## config.mk

```make
export PLATFORM = ihp-sg13g2
export DESIGN_NAME = mig_axi_burst_master
export DESIGN_NICKNAME = d
export VERILOG_FILES = /design/src/rtl/mig_axi_pkg.sv /design/src/rtl/mig_axi_burst_master.sv
export SDC_FILE = /design/constraint.sdc
export NUM_CORES = 1
export LEC_CHECK = 0
export BUFFER_PORTS_ARGS = -buffer_cell sg13g2_buf_1
export CORE_AREA = 24 24 221 224
export CTS_CLUSTER_SIZE = 6
export DETAILED_ROUTE_END_ITERATION = 8
export DIE_AREA = 0 0 245 248
export GPL_TIMING_DRIVEN = 0
export SLEW_MARGIN = 25
export SYNTH_ARGS = -nofsm -noshare
export SYNTH_HDL_FRONTEND = slang
export SYNTH_SLANG_ARGS = --single-unit
```

## constraint.sdc

```tcl
create_clock -name ui_clk -period 0.9 [get_ports ui_clk]
set_input_delay 0.09 -clock ui_clk [delete_from_list [all_inputs] [get_ports ui_clk]]
set_output_delay 0.09 -clock ui_clk [all_outputs]
set_load 0.005 [all_outputs]
```

## src/rtl/mig_axi_pkg.sv

```systemverilog
// Shared types and AXI constants for the MIG AXI burst master.
package mig_axi_pkg;

  typedef enum logic [2:0] {
    IDLE,
    AW,
    W,
    B,
    AR,
    R
  } state_t;

  localparam logic [1:0] BURST_INCR = 2'b01;
  localparam logic [1:0] RESP_OKAY  = 2'b00;

  // ceil(log2(n)); used for AXI size and line alignment
  function automatic int unsigned log2_size(input int unsigned n);
    int unsigned r;
    r = 0;
    for (int unsigned i = 0; i < 32; i++) begin
      if ((64'd1 << i) < 64'(n)) r = i + 1;
    end
    return r;
  endfunction

  // SLVERR and DECERR both carry bit 1; OKAY/EXOKAY do not
  function automatic logic resp_is_err(input logic [1:0] resp);
    return (resp & 2'b10) != (RESP_OKAY & 2'b10);
  endfunction

endpackage

```

## src/rtl/mig_axi_burst_master.sv

```systemverilog
// Single-line INCR burst AXI4 master for the MIG DDR3 s_axi port (ui_clk domain).
// Optional stall watchdog with o_timeout: define MIG_AXI_TIMEOUT_EN.
module mig_axi_burst_master
  import mig_axi_pkg::*;
#(
  parameter int unsigned APP_ADDR_WIDTH = 28,
  parameter int unsigned APP_DATA_WIDTH = 128,
  parameter int unsigned APP_MASK_WIDTH = 16,
  parameter int unsigned BURST_LEN      = 4,
  parameter logic [3:0]  AXI_ID         = 4'd0
) (
  input  logic                      ui_clk,
  input  logic                      ui_rst,
  input  logic                      init_calib_complete,
  input  logic                      i_req_valid,
  output logic                      o_req_ready,
  input  logic                      i_req_we,
  input  logic [APP_ADDR_WIDTH-1:0] i_req_addr,
  input  logic [APP_DATA_WIDTH-1:0] i_wdata,
  input  logic [APP_MASK_WIDTH-1:0] i_wstrb,
  input  logic                      i_wvalid,
  output logic                      o_wready,
  output logic [APP_DATA_WIDTH-1:0] o_rdata,
  output logic                      o_rvalid,
  output logic                      o_rlast,
  input  logic                      i_rready,
  output logic                      o_done,
  output logic                      o_err,
  output logic                      o_busy,
`ifdef MIG_AXI_TIMEOUT_EN
  output logic                      o_timeout,
`endif
  output logic [3:0]                s_axi_awid,
  output logic [APP_ADDR_WIDTH-1:0] s_axi_awaddr,
  output logic [7:0]                s_axi_awlen,
  output logic [2:0]                s_axi_awsize,
  output logic [1:0]                s_axi_awburst,
  output logic                      s_axi_awlock,
  output logic [3:0]                s_axi_awcache,
  output logic [2:0]                s_axi_awprot,
  output logic [3:0]                s_axi_awqos,
  output logic                      s_axi_awvalid,
  input  logic                      s_axi_awready,
  output logic [APP_DATA_WIDTH-1:0] s_axi_wdata,
  output logic [APP_MASK_WIDTH-1:0] s_axi_wstrb,
  output logic                      s_axi_wlast,
  output logic                      s_axi_wvalid,
  input  logic                      s_axi_wready,
  input  logic [3:0]                s_axi_bid,
  input  logic [1:0]                s_axi_bresp,
  input  logic                      s_axi_bvalid,
  output logic                      s_axi_bready,
  output logic [3:0]                s_axi_arid,
  output logic [APP_ADDR_WIDTH-1:0] s_axi_araddr,
  output logic [7:0]                s_axi_arlen,
  output logic [2:0]                s_axi_arsize,
  output logic [1:0]                s_axi_arburst,
  output logic                      s_axi_arlock,
  output logic [3:0]                s_axi_arcache,
  output logic [2:0]                s_axi_arprot,
  output logic [3:0]                s_axi_arqos,
  output logic                      s_axi_arvalid,
  input  logic                      s_axi_arready,
  input  logic [3:0]                s_axi_rid,
  input  logic [APP_DATA_WIDTH-1:0] s_axi_rdata,
  input  logic [1:0]                s_axi_rresp,
  input  logic                      s_axi_rlast,
  input  logic                      s_axi_rvalid,
  output logic                      s_axi_rready
);

  localparam int unsigned SIZE  = log2_size(APP_MASK_WIDTH);
  localparam int unsigned ALIGN = log2_size(BURST_LEN * APP_MASK_WIDTH);
  localparam logic [7:0] LAST_BEAT = 8'(BURST_LEN - 1);
  localparam logic [APP_ADDR_WIDTH-1:0] LINE_MASK =
    APP_ADDR_WIDTH'((64'd1 << ALIGN) - 64'd1);

  state_t                    state, state_nx;
  logic [7:0]                beat_cnt, beat_cnt_nx;
  logic                      err_acc, err_acc_nx;
  logic                      done_q, done_nx, err_q, err_nx;
  logic [APP_ADDR_WIDTH-1:0] addr_q;
  logic                      accept, aw_hs, w_hs, b_hs, ar_hs, r_hs;
  logic                      unused_ok;

  assign unused_ok = ^{s_axi_bid, s_axi_rid};

  // Ready is held low during reset even though the state already reads IDLE
  assign o_req_ready = (state == IDLE) & init_calib_complete & ~ui_rst;
  assign accept      = o_req_ready & i_req_valid;
  assign o_busy      = (state != IDLE);
  assign o_done      = done_q;
  assign o_err       = err_q;

  assign s_axi_awid    = AXI_ID;
  assign s_axi_awaddr  = addr_q;
  assign s_axi_awlen   = LAST_BEAT;
  assign s_axi_awsize  = 3'(SIZE);
  assign s_axi_awburst = BURST_INCR;
  assign s_axi_awlock  = 1'b0;
  assign s_axi_awcache = '0;
  assign s_axi_awprot  = '0;
  assign s_axi_awqos   = '0;
  assign s_axi_awvalid = (state == AW);
  assign aw_hs         = s_axi_awvalid & s_axi_awready;

  assign s_axi_wdata  = i_wdata;
  assign s_axi_wstrb  = i_wstrb;
  assign s_axi_wvalid = (state == W) & i_wvalid;
  assign o_wready     = (state == W) & s_axi_wready;
  assign s_axi_wlast  = (state == W) & (beat_cnt == LAST_BEAT);
  assign w_hs         = s_axi_wvalid & s_axi_wready;

  assign s_axi_bready = (state == B);
  assign b_hs         = s_axi_bready & s_axi_bvalid;

  assign s_axi_arid    = AXI_ID;
  assign s_axi_araddr  = addr_q;
  assign s_axi_arlen   = LAST_BEAT;
  assign s_axi_arsize  = 3'(SIZE);
  assign s_axi_arburst = BURST_INCR;
  assign s_axi_arlock  = 1'b0;
  assign s_axi_arcache = '0;
  assign s_axi_arprot  = '0;
  assign s_axi_arqos   = '0;
  assign s_axi_arvalid = (state == AR);
  assign ar_hs         = s_axi_arvalid & s_axi_arready;

  assign s_axi_rready = (state == R) & i_rready;
  assign o_rvalid     = (state == R) & s_axi_rvalid;
  assign o_rlast      = (state == R) & s_axi_rlast;
  assign o_rdata      = s_axi_rdata;
  assign r_hs         = o_rvalid & s_axi_rready;

  always_ff @(posedge ui_clk or posedge ui_rst) begin
    if (ui_rst) begin
      state    <= IDLE;
      beat_cnt <= '0;
      err_acc  <= 1'b0;
      done_q   <= 1'b0;
      err_q    <= 1'b0;
      addr_q   <= '0;
    end else begin
      state    <= state_nx;
      beat_cnt <= beat_cnt_nx;
      err_acc  <= err_acc_nx;
      done_q   <= done_nx;
      err_q    <= err_nx;
      if (accept) addr_q <= i_req_addr & ~LINE_MASK;
    end
  end

  always_comb begin
    state_nx    = state;
    beat_cnt_nx = beat_cnt;
    err_acc_nx  = err_acc;
    done_nx     = 1'b0;
    err_nx      = 1'b0;
    case (state)
      IDLE: if (accept) begin
        state_nx    = i_req_we ? AW : AR;
        beat_cnt_nx = '0;
        err_acc_nx  = 1'b0;
      end
      AW: if (aw_hs) state_nx = W;
      W: if (w_hs) begin
        if (beat_cnt == LAST_BEAT) begin
          beat_cnt_nx = '0;
          state_nx    = B;
        end else begin
          beat_cnt_nx = beat_cnt + 8'd1;
        end
      end
      B: if (b_hs) begin
        done_nx  = 1'b1;
        err_nx   = resp_is_err(s_axi_bresp);
        state_nx = IDLE;
      end
      AR: if (ar_hs) state_nx = R;
      R: if (r_hs) begin
        err_acc_nx  = err_acc | resp_is_err(s_axi_rresp);
        beat_cnt_nx = beat_cnt + 8'd1;
        // A short burst (rlast before the final beat) is itself an error
        if (s_axi_rlast) begin
          done_nx     = 1'b1;
          err_nx      = err_acc_nx | (beat_cnt != LAST_BEAT);
          beat_cnt_nx = '0;
          state_nx    = IDLE;
        end
      end
      default: state_nx = IDLE;
    endcase
  end

`ifdef MIG_AXI_TIMEOUT_EN
  logic [15:0] stall_cnt;
  logic        any_hs;

  assign any_hs = aw_hs | w_hs | b_hs | ar_hs | r_hs;

  always_ff @(posedge ui_clk or posedge ui_rst) begin
    if (ui_rst) begin
      stall_cnt <= '0;
      o_timeout <= 1'b0;
    end else begin
      if (state == IDLE || any_hs) stall_cnt <= '0;
      else if (stall_cnt != '1)    stall_cnt <= stall_cnt + 16'd1;
      if (stall_cnt == '1) o_timeout <= 1'b1;
    end
  end
`endif

endmodule

```

# Word-level counts from Yosys, hierarchy flattened
# Cells that the tools add are included.
# totals
register_bits	36
inputBits	325
out_inout_bits	399
word_cells	73
# classes
addsub	1
eq_ne	15
mux	27
bitwise_logic	17
n_reduce_logical	7
# ops
cell	count
$mux 8	5
$mux 3	9
$pmux 8 s3	1
$pmux 3 s6	1
$and 1x1->1	14
$add 8x1->8 const B	1
$eq 8x2->1 const B	1
$mux 1	8
$ne 2x1->1 const B	4
$ne 2x2->1 const B	4
$ne 8x2->1 const B	1
$reduce_and 8->1	1
$eq 3x2->1 const B	2
$eq 3x3->1 const B	2
$pmux 1 s2	3
$reduce_bool 3->1	2
$reduce_and 4->1	1
$eq 3x1->1 const B	1
$logic_not 3->1	1
$reduce_and 3->1	1
$or 1x1->1	2
$reduce_bool 2->1	1
$not 1->1	1

# Logic depth before layout (Yosys ltp)
# depth
word_depth	6
ltp_mapped	7
depth_no_buf	5

# Least setup slack after synthesis
# No wires, ideal clock.
# synth_path
kind	register -> register
start	register state[0]
end	register beat_cnt[5]
setup_time_ns	0.128
arrival_ns	0.897
required_ns	0.772
setup_slack_ns	-0.125
stages_incl_launch_ff	7
path_buffers	1
period_less_slack_ns	1.025
cell_sequence	dfrbpq_1 > nand3b_1 > nor2_1 > a21oi_2 > a21o_1 > buf_4 > o21ai_1
# synth_via
elab_chain_len	6
elab_cells_between_ends	17
cone_classes	5 x eq/ne; 1 x mux; 8 x bitwise; 3 x reduce/logical
# synth_lines
item	line_no	text
start, declared	mig_axi_burst_master.sv:78	state_t state, state_nx;
start signal, assigned	mig_axi_burst_master.sv:144	state <= state_nx;
$logic_not 3->1	mig_axi_burst_master.sv:89, mig_axi_burst_master.sv:159	
$and 1x1->1 (2 in series)	mig_axi_burst_master.sv:89	assign o_req_ready = (state == IDLE) & init_calib_complete & ~ui_rst;
$and 1x1->1	mig_axi_burst_master.sv:90	assign accept = o_req_ready & i_req_valid;
$ne 2x2->1 (no source line)	-	
$reduce_and 4->1 (no source line)	-	
end signal, assigned	mig_axi_burst_master.sv:145	beat_cnt <= beat_cnt_nx;
end, declared	mig_axi_burst_master.sv:79	logic [7:0] beat_cnt, beat_cnt_nx;
# Parallel ways exist; a longest one is shown, timed or not.
# A chain may end at the register's enable or synchronous reset.

# Final worst setup path
# layout_path
start	register state[2]
end	register state[1]
# layout_via
elab_chain_len	6
elab_cells_between_ends	27
cone_classes	13 x eq/ne; 1 x mux; 11 x bitwise; 2 x reduce/logical
# layout_lines
item	line_no
$logic_not 3->1	mig_axi_burst_master.sv:89, mig_axi_burst_master.sv:159
$and 1x1->1 (2 in series)	mig_axi_burst_master.sv:89
$and 1x1->1	mig_axi_burst_master.sv:90
$ne 2x2->1 (no source line)	-
$reduce_and 8->1 (no source line)	-
# Parallel ways exist; a longest one is shown, timed or not.

==> summary.md <==
| Metric | Value |
|---|---|
| Crit path kind | reg2reg |
| Worst reg2reg path startpoint | state[2] |
| Syn Std Cell Area | 0.005824 mm2 |
| Num CTS Buffers | 9 |
| Sw Share | 0.2967 |
| Sequential area share after synthesis | 0.3028 |
| # port buffers | 365 |
| Gp weighted congestion | 0.8228 |
| Max Slew Vio Count | 0 |
| Status | finished, violations left |
| Placed Area | 0.009097 mm2 |
| Setup slack after layout | -219.6 ps |
| Avg Cell Area, Syn | 11.07 um2 |
| Internal | 0.005992 W |
| YS warnings | 1 |
| Well Taps | 0 |
| Clk_skew | 2.978 ps |
| First DRT Iteration DRCs | 216 |
| Worst vdd ir | 21.77 mV |
| #FFs+latches synth | 36 |
| RSZ-0062 raised after global routing | yes |
| Crit-path max FO | 6 |
| Rel. slew slack | 0.9071 |
| Worst endpoint required time | 940 ps |
| Io pins | 724 |
| FF-to-FF setup slack | -220 ps |
| Worst-Margin Slew | between 200 and 250 ps |
| Total grt overflow | 0 |
| Drc violations | 0 |
| Die area | 0.06076 mm2 |
| Hold_buf cts | 0 |
| Reg clk slew, reported paths | around 30 ps |
| R2r endpoint | state[1] |
| Combinational Power Share | 0.454 |
| Rows | 52 |
| Vias per cell | 4.429 |
| Min cycle time layout | 1120 ps |
| Antenna-violating nets left | 0 |
| Highest-count cells in the layout ignoring fill and taps | buf_1, tielo, dfrbpq_1 |
| Cell Pwr Density | 846.2 mW/mm2 |
| Layout area overhead | 72.93% |
| GRT Total Usage | 0.08959 |
| Critical path capture point type | flop |
| WL/cell | 42.88 um |
| Max-fanout violation count | 0 |
| Pre-Repair DR Iteration Count | 4 |
| CTS HTree Levels | 3 |
| Core ar. | 0.03868 mm2 |
| Final Power | about 0.0085 W |
| Largest net degree at the start of global routing | 9 |
| Leakage | 1838 nW |
| Place WS | -607.6 ps |
| Clock power share | 0.148 |
| Initial antenna violation count | 6 |
| Final setup vio count | 46 |
| FMAX | 0.8932 GHz |
| Period utilization | 1.244 |
| First-pass GRT wire length | 55320 um |
| Hold Crit Depth | 3 |
| Area of the multi-input gates | about 0.0014 mm2 |
| Fin nets | 1341 |
| Cell count after synthesis | 526 |
| Design area | 0.01007 mm2 |
| Sw Pwr | about 0.0025 W |
| Via Count | 4544 |
| Die Ht | 248 um |
| Max_cap viols | 0 |
| CTS tree | done |
| Initial core utilization | 0.1506 |
| Worst EP arrival | 1160 ps |
| CTS sink cnt | 36 |
| WHS Endpoint | o_err |
| Post-DP HPWL | 41210 um |
| Sequential cell area | 0.001771 mm2 |
| CTS Buffer Depth | 2 |
| Failing checks | setup timing |
| Sequential power share | 0.398 |
| Die Wd | about 250 um |
| Final hold vios | 0 |
| Startpoint types | flop |
| Vias in the first global route | 4881 |
| Worst skew pair latency | 170 ps |
| Netlist cell types | 32 |
| HP Class | in2reg |
| Hold path start | s_axi_bresp[1] |
| Root buffer cell | buf_8 |
| Register-to-Register Path Depth | 9 |
| Commonest non-fill, non-tap cell in the layout | buf_1 |
| Share of layout cells above drive strength 1 | 0.07052 |
| Min Hold Slack | 92.22 ps |
| Fillers | 2744 |
| Drt total wl | 43990 um |
[how the worst max path moves through the flow]
stage	slack (ps)	end	cells past startpoint	startpoint
2_1_floorplan	-60	s_axi_araddr[13]	6	state[1]
3_3_place_gp	-280	beat_cnt[6]	7	ui_rst
3_5_place_dp	-610	s_axi_araddr[25]	8	state[1]
4_1_cts	-200	s_axi_araddr[25]	8	state[1]
5_1_grt	-290	state[1]	9	state[2]
6_report	-220	state[1]	9	state[2]
[synth_stat cells (all sizes together)]
| cell | number | area, um2 |
|---|---|---|
| and3 | 2 | 25.40 |
| or3 | 2 | 27.22 |
| nor2 | 10 | 79.83 |
| or4 | 2 | 29.03 |
| buf | 369 | 2703 |
| nor2b | 1 | 9.072 |
| inv | 6 | 32.66 |
| nand4 | 1 | 10.89 |
| and2 | 9 | 81.65 |
| a21oi | 8 | 78.02 |
| o21ai | 20 | 181.4 |
| dfrbpq | 36 | 1764 |
| nand3b | 6 | 76.20 |
| nor3 | 3 | 34.47 |
| nand2b | 6 | 59.88 |
| tielo | 1 | 7.258 |
| a22oi | 4 | 43.39 |
| nand3 | 3 | 27.22 |
| tiehi | 1 | 7.258 |
| and4 | 1 | 14.52 |
| nand2 | 9 | 68.95 |
| a21o | 1 | 12.70 |
| a221oi | 1 | 14.52 |
| mux2 | 24 | 435.5 |
[layer usage]
layer / part of all wire / vias to the layer above / GRT usage / wire [um]
Metal5: 0.0019 / - / 0.0003927 / 84
Metal4: 0.035 / 16 / 0.01618 / 1554
Metal3: 0.47 / 138 / 0.1518 / 20670
Metal2: 0.49 / 2139 / 0.1961 / 21680
Metal1: - / 2251 / - / -
[flip-flops by register name, indices dropped and copies added, names as in the netlist]
| name | count |
|---|---|
| s_axi_araddr | 22 |
| beat_cnt | 8 |
| state | 3 |
| err_acc | 1 |
| o_done | 1 |
| o_err | 1 |
[power by group through the flow]
stage / registers [W] / clock network (W) / logic (W)
finish: 0.00339 / 0.00126 / 0.00387
global route: 0.00346 / 0.00135 / 0.00421
CTS: 0.00340 / 0.00127 / 0.00345
detailed placement: 0.00341 / 0 / 0.00295
global placement: 0.00337 / 0 / 0.00291
floorplan: 0.00333 / 0 / 0.00159
[stage by stage]
stage          TNS [ps]  instances  utilization
6_report          -7896       1026       0.2604
5_1_grt          -10690       1026       0.2604
4_1_cts           -7451       1011       0.2535
3_5_place_dp     -20570        970       0.2352
3_3_place_gp      -5899        959       0.2331
2_1_floorplan     -1654        594            -
[worst max-delay path: stages (launching register included)]
cell and delay, ps:
dfrbpq_2 190, buf_8 80, buf_16 60, buf_1 110
nor2b_1 130, o21ai_1 80, a21oi_2 110, buf_2 110
o21ai_1 60, o21ai_1 50
[what timing repair did]
action / CTS / global route
setup buffers: 27 / 17
setup endpoints to repair: 54 / 55
pin swaps: 18 / 17
resized for setup: 48 / 19
[kinds of logic (layout without fill, tap and decap cells)]
kind of cell	count (synthesis)	count (layout)	share of synthesized area
compound gates	34	34	0.05667
buf+inv	375	802	0.4698
flops	36	36	0.3028
mux	24	24	0.07477
other cells	2	75	0.002492
simple gates	55	55	0.09346
[cell type report]
| cell class | count | area share |
|---|---|---|
| Tie cell | 70 | 0.05044 |
| Inverter | 6 | 0.004864 |
| Clock inverter | 4 | 0.002162 |
| Antenna cell | 5 | 0.002702 |
| Buffer | 369 | 0.2740 |
| Timing Repair Buffer | 411 | 0.3311 |
| Multi-Input combinational cell | 113 | 0.1357 |
| Clock buffer | 12 | 0.02324 |
| Sequential cell | 36 | 0.1758 |
Note: power is estimated with default switching activity, not from simulation.
